### src/rtl/pll_lock_pkg.sv
// Shared encodings and helpers for the PLL lock detector.
package pll_lock_pkg;

  localparam int ERR_W = 33;

  localparam logic [1:0] ST_IDLE   = 2'b00;
  localparam logic [1:0] ST_ACQ    = 2'b01;
  localparam logic [1:0] ST_LOCKED = 2'b10;

  // Magnitude of a signed period error; fits unsigned in ERR_W bits.
  function automatic logic [ERR_W-1:0] err_mag(input logic signed [ERR_W-1:0] e);
    return e[ERR_W-1] ? ERR_W'(-e) : ERR_W'(e);
  endfunction

endpackage

### src/rtl/pll_lock_sync.sv
// Brings the measured clock into the reference domain and emits a one-cycle
// pulse per rising edge, 2-3 reference cycles after the edge.
module pll_lock_sync (
  input  logic clk,
  input  logic RST_N,
  input  logic async_in,
  output logic edge_pulse
);

  // [0],[1] are the synchronizer flops, [2] is the edge-detect history.
  logic [2:0] sync_q;

  // NOTE: sequential state uses non-blocking assignments so every flop samples
  // pre-edge values regardless of statement order.
  always_ff @(posedge clk or negedge RST_N) begin
    if (!RST_N) begin
      sync_q     <= '0;
      edge_pulse <= 1'b0;
    end else begin
      sync_q     <= {sync_q[1:0], async_in};
      edge_pulse <= sync_q[1] & ~sync_q[2];
    end
  end

endmodule

### src/rtl/pll_lock_detect.sv
// Lock detector: compares each measured period against the expected period
// and tracks acquisition, lock, loss of lock and measured-clock stall.
module pll_lock_detect
  import pll_lock_pkg::*;
#(
  parameter int unsigned LOCK_COUNT     = 8,
  parameter int unsigned UNLOCK_COUNT   = 2,
  parameter int unsigned TIMEOUT_CYCLES = 1024,
  parameter int unsigned CNT_W          = 16
) (
  input  logic                    clk,
  input  logic                    RST_N,
  input  logic                    PWRDWN,
  input  logic                    sample_clk,
  input  logic [31:0]             period_length_1000,
  input  logic [31:0]             expected_period_1000,
  input  logic [31:0]             tolerance_1000,
  input  logic                    clr_lost,
  output logic                    LOCKED,
  output logic                    lock_lost,
  output logic signed [ERR_W-1:0] period_error,
  output logic [1:0]              state
);

  localparam logic [CNT_W-1:0] LOCK_LIM   = CNT_W'(LOCK_COUNT);
  localparam logic [CNT_W-1:0] UNLOCK_LIM = CNT_W'(UNLOCK_COUNT);
  localparam logic [CNT_W-1:0] TMO_LIM    = CNT_W'(TIMEOUT_CYCLES - 1);
  localparam logic [CNT_W-1:0] CNT_ONE    = CNT_W'(1);

  logic                    edge_pulse;
  logic signed [ERR_W-1:0] err;
  logic                    match;
  logic [CNT_W-1:0]        match_cnt;
  logic [CNT_W-1:0]        miss_cnt;
  logic [CNT_W-1:0]        tmo_cnt;

  pll_lock_sync u_sync (
    .clk        (clk),
    .RST_N      (RST_N),
    .async_in   (sample_clk),
    .edge_pulse (edge_pulse)
  );

  // NOTE: every signal written here gets a value on every path, so no latch.
  always_comb begin
    err   = $signed({1'b0, period_length_1000}) - $signed({1'b0, expected_period_1000});
    match = (period_length_1000 != 32'd0) && (err_mag(err) <= {1'b0, tolerance_1000});
  end

  assign LOCKED = (state == ST_LOCKED);

  // Priority: power-down, then stall timeout, then the sampled edge.
  always_ff @(posedge clk or negedge RST_N) begin
    if (!RST_N) begin
      state        <= ST_IDLE;
      lock_lost    <= 1'b0;
      period_error <= '0;
      match_cnt    <= '0;
      miss_cnt     <= '0;
      tmo_cnt      <= '0;
    end else begin
      // Any lock-loss set below overrides this clear.
      if (clr_lost) lock_lost <= 1'b0;

      if (PWRDWN) begin
        state        <= ST_IDLE;
        period_error <= '0;
        match_cnt    <= '0;
        miss_cnt     <= '0;
        tmo_cnt      <= '0;
      end else if (tmo_cnt == TMO_LIM) begin
        state     <= ST_IDLE;
        match_cnt <= '0;
        miss_cnt  <= '0;
        tmo_cnt   <= '0;
        if (state == ST_LOCKED) lock_lost <= 1'b1;
      end else if (edge_pulse) begin
        tmo_cnt      <= '0;
        period_error <= err;
        case (state)
          ST_IDLE: begin
            // First edge after idle measures a partial period; discard it.
            state     <= ST_ACQ;
            match_cnt <= '0;
            miss_cnt  <= '0;
          end
          ST_ACQ: begin
            if (!match) begin
              match_cnt <= '0;
            end else if (match_cnt + CNT_ONE == LOCK_LIM) begin
              state     <= ST_LOCKED;
              match_cnt <= '0;
              miss_cnt  <= '0;
            end else begin
              match_cnt <= match_cnt + CNT_ONE;
            end
          end
          ST_LOCKED: begin
            if (match) begin
              miss_cnt <= '0;
            end else if (miss_cnt + CNT_ONE == UNLOCK_LIM) begin
              state     <= ST_ACQ;
              miss_cnt  <= '0;
              lock_lost <= 1'b1;
            end else begin
              miss_cnt <= miss_cnt + CNT_ONE;
            end
          end
          default: begin
            state     <= ST_IDLE;
            match_cnt <= '0;
            miss_cnt  <= '0;
          end
        endcase
      end else if (tmo_cnt != '1) begin
        tmo_cnt <= tmo_cnt + CNT_ONE;
      end
    end
  end

endmodule

### config.mk
export PLATFORM = asap7
export DESIGN_NAME = pll_lock_detect
export DESIGN_NICKNAME = d
export VERILOG_FILES = /design/src/rtl/pll_lock_pkg.sv /design/src/rtl/pll_lock_sync.sv /design/src/rtl/pll_lock_detect.sv
export SDC_FILE = /design/constraint.sdc
export NUM_CORES = 1
export LEC_CHECK = 0
export BUFFER_PORTS_ARGS = -buffer_cell BUFx2_ASAP7_75t_R
export CELL_PAD_IN_SITES_DETAIL_PLACEMENT = 0
export CELL_PAD_IN_SITES_GLOBAL_PLACEMENT = 1
export CORE_UTILIZATION = 51
export CORNER = TC
export DETAILED_ROUTE_END_ITERATION = 10
export MAX_ROUTING_LAYER = M5
export PLACE_DENSITY = 0.9
export SYNTH_ARGS = -nofsm -noshare
export SYNTH_HDL_FRONTEND = slang
export SYNTH_SLANG_ARGS = --single-unit
### constraint.sdc
# times in ps, capacitances in fF
create_clock -name clk -period 2670 [get_ports clk]
set_input_delay 267 -clock clk [delete_from_list [all_inputs] [get_ports clk]]
set_output_delay 267 -clock clk [all_outputs]
set_load 1 [all_outputs]
Word-level counts from Yosys, hierarchy flattened --
Index checks and enable logic that the tools add are counted. W data, S select, Z words.
Word-level totals: bits in registers 88, output and inout port bits 37, word-level logic and storage cells 76
Cells by class: $add $sub $neg 5, order comparisons 1, equal/unequal tests 12, mux-type cells 38, bitwise gates (word level) 2, reductions and logical operators 10
Operators with widths (count):
- $mux W16 | 16
- $mux W33 | 4
- $pmux W16 S2 | 2
- $add A16 B1 Y16 const B | 3
- $le A33 B32 Y1 | 1
- $neg A33 Y33 | 1
- $sub A32 B32 Y33 | 1
- $reduce_bool A32 Y1 | 1
- $eq A16 B10 Y1 const B | 1
- $eq A16 B2 Y1 const B | 1
- $eq A16 B4 Y1 const B | 1
- $ne A16 B16 Y1 const B | 1
- $mux W2 | 7
- $mux W1 | 8
- $ne A4 B4 Y1 const B | 2
- $pmux W2 S3 | 1
- $reduce_and A5 Y1 | 1
- $ne A4 B2 Y1 const B | 1
- $ne A4 B3 Y1 const B | 1
- $reduce_and A2 Y1 | 2
- $reduce_bool A4 Y1 | 1
- $ne A3 B2 Y1 const B | 1
- $reduce_and A3 Y1 | 1
- $reduce_bool A3 Y1 | 1
- other kinds (8) | 8

Longest topological paths before layout --
depth after elaboration 10, depth in mapped cells 25, depth with buffers taken out 21

Cells and area by module --
Synthesis repeated with hierarchy kept, for this count alone.
Unflattened totals: cells, all modules 1212, area total of the unflattened synthesis 152.186 um^2
Modules (own cells, without submodules):
- pll_lock_detect | instances 1, cells each 1203, area an instance 150.305 um^2, seq. area each 31.843 um^2
- pll_lock_sync | instances 1, cells each 9, area an instance 1.881 um^2, seq. area each 1.516 um^2

Worst setup path after synthesis --
No wires, ideal clock.
path kind input to register, from input period_length_1000[0], to register match_cnt[10], data arrival time 1060.0 ps, slack 1583.5 ps, cell stages on the path 25, path buffers 4, path through INVx1 -> NAND2x1 -> FAx1 -> INVx1 -> MAJx2 -> OA211x2 -> OR2x2 -> BUFx6f -> XOR2x1 -> OR5x1 -> OR5x1 -> BUFx3 -> OR4x1 -> BUFx6f -> OR3x1 -> OA31x2 -> XOR2x2 -> XNOR2x2 -> OR5x1 -> OR4x1 -> OA31x2 -> OR3x2 -> BUFx6f -> OA211x2 -> AOI21x1
Between the ends: longest elaborated chain between the ends 10
Ends and longest elaborated chain:
- start: declaration | line pll_lock_detect.sv:15 | input logic [31:0] period_length_1000,
- $sub A32 B32 Y33 | line pll_lock_detect.sv:46 | err = $signed({1'b0, period_length_1000}) - $signed({1'b0, expected_period_1000});
- $neg A33 Y33 | line pll_lock_pkg.sv:12 | return e[ERR_W-1] ? ERR_W'(-e) : ERR_W'(e);
- $mux W33 | line pll_lock_pkg.sv:12
- $le A33 B32 Y1 | line pll_lock_detect.sv:47 | match = (period_length_1000 != 32'd0) && (err_mag(err) <= {1'b0, tolerance_1000});
- $logic_and A1 B1 Y1 (*) | line pll_lock_detect.sv:47
- $mux W16 (*) | line pll_lock_detect.sv:88 | if (!match) begin
- $pmux W16 S2 (*) | line pll_lock_detect.sv:80 | case (state)
- $mux W16 (*) | line pll_lock_detect.sv:77 | end else if (edge_pulse) begin
- $mux W16 (*) | line pll_lock_detect.sv:71 | end else if (tmo_cnt == TMO_LIM) begin
- $mux W16 (*) | line pll_lock_detect.sv:65 | if (PWRDWN) begin
- end signal: assignment | line pll_lock_detect.sv:95 | match_cnt <= match_cnt + CNT_ONE;
- end: declaration | line pll_lock_detect.sv:33 | logic [CNT_W-1:0] match_cnt;
Every way passes the cells marked *; elsewhere a longest branch is shown, timed or not. The select of a mux whose other input is x is not followed. A chain may end at the register's enable or synchronous reset.

Final worst setup path --
from input period_length_1000[0], to register miss_cnt[7]
Between the ends: longest elaborated chain between the ends 10
Ends and longest elaborated chain:
- $sub A32 B32 Y33 | line pll_lock_detect.sv:46
- $neg A33 Y33 | line pll_lock_pkg.sv:12
- $mux W33 | line pll_lock_pkg.sv:12
- $le A33 B32 Y1 | line pll_lock_detect.sv:47
- $logic_and A1 B1 Y1 (*) | line pll_lock_detect.sv:47
- $mux W16 | line pll_lock_detect.sv:99 | if (match) begin
- $pmux W16 S2 | line pll_lock_detect.sv:80
- $mux W16 | line pll_lock_detect.sv:77
- $mux W16 | line pll_lock_detect.sv:71
- $mux W16 | line pll_lock_detect.sv:65
- end signal: assignment | line pll_lock_detect.sv:106 | miss_cnt <= miss_cnt + CNT_ONE;
- end: declaration | line pll_lock_detect.sv:34 | logic [CNT_W-1:0] miss_cnt;
Marked as above.

==> impl_summary.txt <==
----------------------------------------------------
[Yosys]
  Number of synthesized register bits ... between 80 and 90
  Post-synth design cell area ... roughly 160 sq um
  Leading cell types by total area after synthesis ... DFFASRHQNx1_ASAP7_75t_R (21%), XNOR2x2_ASAP7_75t_R (6.8%), OA211x2_ASAP7_75t_R (6.3%), AO21x1_ASAP7_75t_R (5.6%), OR3x1_ASAP7_75t_R (5.2%)
  Sequential cell area fraction in the yosys report ... 0.209
  Warnings from Yosys ... 1
  Top cell type by total area after synthesis ... DFFASRHQNx1_ASAP7_75t_R
  Top cell type's share of synthesized area ... 0.209
  Number of instances in the synthesized netlist ... around 1.3k
  Number of unique standard cell types used by synthesis ... 48
  Mapped Avg Cell Area ... roughly 0.12 sq um

[Placement]
  GPL Wtd Cong ... between 0.5 and 0.6
  Cell count after placement ... 1606
  Dpl ws ... 1472 ps
  Cell area after placement ... ~170 sq um
  Final HPWL from detailed placement ... between 2 and 3 mm
  Count of input and output buffers ... 137

[Drt]
  Total M3 wirelength after detailed routing ... around 1.8 mm
  Routed wl M4 ... ~290 um
  Highest routing layer actually used ... M5
  Per-cell via count in the routed design ... about 8
  First-pass detailed-route iteration total ... 5
  Iter 0 DRT Violations ... ~360
  Final wirelength ... approximately 3.5 mm
  Final antenna-violating net count ... 0
  Drt wl/cell ... ~2.2 um
  M2 Wirelength ... about 1.4 mm
  Remaining routing DRC violations ... 0
  Overall via count from detail_route ... between 10k and 15k

[CTS]
  Max Root-Sink Buffers ... 2
  Root buffer selected by CTS ... BUFx4_ASAP7_75t_R
  CTS Buf Count ... 9
  Worst-skew pair later-pin latency ... 66 ps
  Post-CTS repair timing setup buffer count ... 0
  Post_cts resized ... 0
  Hold buffers post-CTS ... 0
  H-tree levels ... 3
  Clock tree from TritonCTS ... built
  Clock-pin slew reported for the worst setup and hold paths after clock tree synthesis ... approximately 28 ps
  TritonCTS sink count ... roughly 90

[Final layout]
  Fraction of layout cells with a size suffix above 1 ... 0.369
  Ant. Diodes ... 0
  Final std cell area, no fill ... around 170 sq um
  Most frequent cells in the layout ... INVx1_ASAP7_75t_R (151), BUFx2_ASAP7_75t_R (138), AO21x1_ASAP7_75t_R (102)
  Share of the core filled with cells in the final layout ... 0.564
  Syn-to-layout area delta ... 9.59%
  Number of non-filler instances in the completed layout ... around 1.6k
  Final net count ... 1589
  Fillers ... roughly 1.7k
  Commonest non-fill, non-tap cell in the layout ... INVx1_ASAP7_75t_R

[STA]
  Setup skew after layout ... approximately 5.6 ps
  Fmax achieved ... just under 900 MHz
  Min Tclk post-route ... between 1000 and 1500 ps
  Setup total negative slack ... 0 ps
  Max Slew Vio Count ... 0
  Hold WS ... 46.7 ps
  Slew headroom ... 0.283
  Worst Slack Setup Final ... approximately 1500 ps
  Final Hold Violating Endpoints ... 0
  RSZ-0062 raised after global routing ... no
  Period Utilization, post-route ... 0.426
  Slew at the pin closest to its max-slew limit ... around 230 ps
  Number of setup violations in the final report ... 0

[Floorplan]
  Standard-cell row count ... 65
  Die boundary height ... just under 20 um
  Top-level port count ... ~140
  Die area ... 387 sq um
  Placeable core region ... roughly 310 sq um
  Effective utilization at floorplan ... 0.515
  Die X ... around 20 um

[Setup path]
  Startpoint of the most critical setup path ... period_length_1000[0]
  Required time of the worst setup path ... ~2700 ps
  Depth of the worst register-to-register path ... 13
  Highest fanout seen on the critical path ... 19
  Critical path class ... in2reg
  Arrival time at the worst endpoint ... approximately 1200 ps
  Critical Path End Type ... register
  Startpoint of the worst-slack reg-to-reg timing path ... tmo_cnt[0]
  Terminus of the critical flop-to-flop path ... miss_cnt[7]
  R2r setup slk ... around 2000 ps
  Element type at the critical path start ... primary input

[Hold path]
  Worst Hold Launch ... u_sync.sync_q[0]
  Worst hold path stage count ... 1
  Class of the tightest hold or removal check ... reg2reg
  Hold-critical path endpoint ... u_sync.sync_q[1]

[Pwr]
  Share of total power in combinational logic ... 0.636
  Clk network pwr share ... 0.152
  Worst IR Drop VDD ... roughly 0.00031 V
  Total power of the final layout ... about 140 uW
  Static Leakage ... 123 nW
  Internal ... 78.7 uW
  Flop pwr share ... 0.212
  Pwr dens ... a little over 800 nW/um^2
  Switching pwr ... about 65 uW
  Switching share of power ... 0.450

[Global route]
  Maximum number of pins on one net before global-route repair ... between 60 and 70
  Congestion Overflow GR ... 0
  Global-route wire length before repair ... between 5 and 6 mm
  Global-route usage over all layers ... 0.141
  Vias in the first global route ... between 10k and 15k

[Status]
  Result of the run ... completed

[Flow run]
  Maximum capacitance violations ... 0

----------------------------------------------------
-- how the worst max path moves through the flow --
| stage | to | slack (ps) | cells past startpoint |
|---|---|---|---|
| CTS | miss_cnt[3] | 1541 | 22 |
| finish | miss_cnt[7] | 1533 | 22 |
| global placement | miss_cnt[9] | 1480 | 22 |
| detailed placement | miss_cnt[3] | 1472 | 22 |
| floorplan | match_cnt[10] | 1583 | 25 |
| global route | miss_cnt[8] | 1506 | 22 |
-- kinds of logic (layout without fill, tap and decap cells) --
| kind of cell | after synthesis | count (layout) | synth area share |
|---|---|---|---|
| fa+ha+maj | 19 | 19 | 0.0161 |
| simple gates | 468 | 468 | 0.277 |
| buf+inv | 199 | 307 | 0.0670 |
| flops | 88 | 88 | 0.209 |
| xor+xnor | 93 | 93 | 0.0938 |
| other cells | 1 | 88 | 0.000274 |
| compound gates | 429 | 429 | 0.337 |
-- state kept, by name, summed over array words and instances (netlist names) --
signal             cells
period_error          33
match_cnt             16
miss_cnt              16
tmo_cnt               16
u_sync.sync_q          3
state                  2
lock_lost              1
u_sync.edge_pulse      1
-- final cells by class --
| class | count | area (sq um) | share of cell area |
|---|---|---|---|
| multi-input cells | 1009 | 115 | 0.660 |
| flip-flops and latches | 88 | 33.4 | 0.191 |
| repair buffers | 140 | 10.2 | 0.0586 |
| inverters | 151 | 6.60 | 0.0378 |
| tie cells | 88 | 3.85 | 0.0220 |
| well taps | 130 | 3.79 | 0.0217 |
| clock buffers | 10 | 0.991 | 0.00567 |
| clock inverters | 6 | 0.539 | 0.00309 |
-- critical path, stage by stage --
cell and delay [ps]:
BUFx2_ASAP7_75t_R 22, INVx1_ASAP7_75t_R 20, NAND2x1_ASAP7_75t_R 15, FAx1_ASAP7_75t_R 30, INVx1_ASAP7_75t_R 14, MAJx2_ASAP7_75t_R 31, OA211x2_ASAP7_75t_R 41, OR2x2_ASAP7_75t_R 37
XOR2x1_ASAP7_75t_R 36, OR5x1_ASAP7_75t_R 71, OR5x1_ASAP7_75t_R 74, OR4x1_ASAP7_75t_R 68, OR3x1_ASAP7_75t_R 56, OA31x2_ASAP7_75t_R 31, XOR2x2_ASAP7_75t_R 41, XNOR2x2_ASAP7_75t_R 36
OR5x1_ASAP7_75t_R 38, OR4x1_ASAP7_75t_R 35, OA31x2_ASAP7_75t_R 39, OAI21x1_ASAP7_75t_R 65, NAND3x2_ASAP7_75t_R 64, OAI22x1_ASAP7_75t_R 32
-- power by group through the flow --
stage               logic, mW  registers [mW]  clock network, mW
CTS                    0.0909          0.0304             0.0220
global placement       0.0901          0.0311                  0
floorplan              0.0778          0.0309                  0
finish                 0.0911          0.0304             0.0218
global route           0.0952          0.0306             0.0231
detailed placement     0.0908          0.0312                  0
-- cell usage after synthesis (all sizes together) --
cell type  number
AND4           36
OR4            27
OAI22          24
AOI22           5
OA22            8
AO32           13
AO222           1
DFFASRHQN      88
AOI221          8
AND2           74
AO21          102
XNOR2          70
OAI21          28
AOI211         12
OA33            1
OA211          86
TIEHI           1
INV           151
OR5            12
AO22            8
NOR2           38
OA31           13
BUF            48
AOI21          29
OR2            27
AO31           16
AND5           10
FA              1
AO211           6
MAJ            18
NAND3          10
XOR2           23
OR3            96
NAND2          79
NOR3           11
AO221          18
OA21           48
OA221           1
OA222           2
AND3           48
-- routing by layer --
metal  track usage  up-vias
M1               -     5053
M2           0.262     7123
M3           0.227      738
M4          0.0120       92
M5          0.0227        0
M6               -        0
M7               -        -
(Power assumes the default switching activity.)
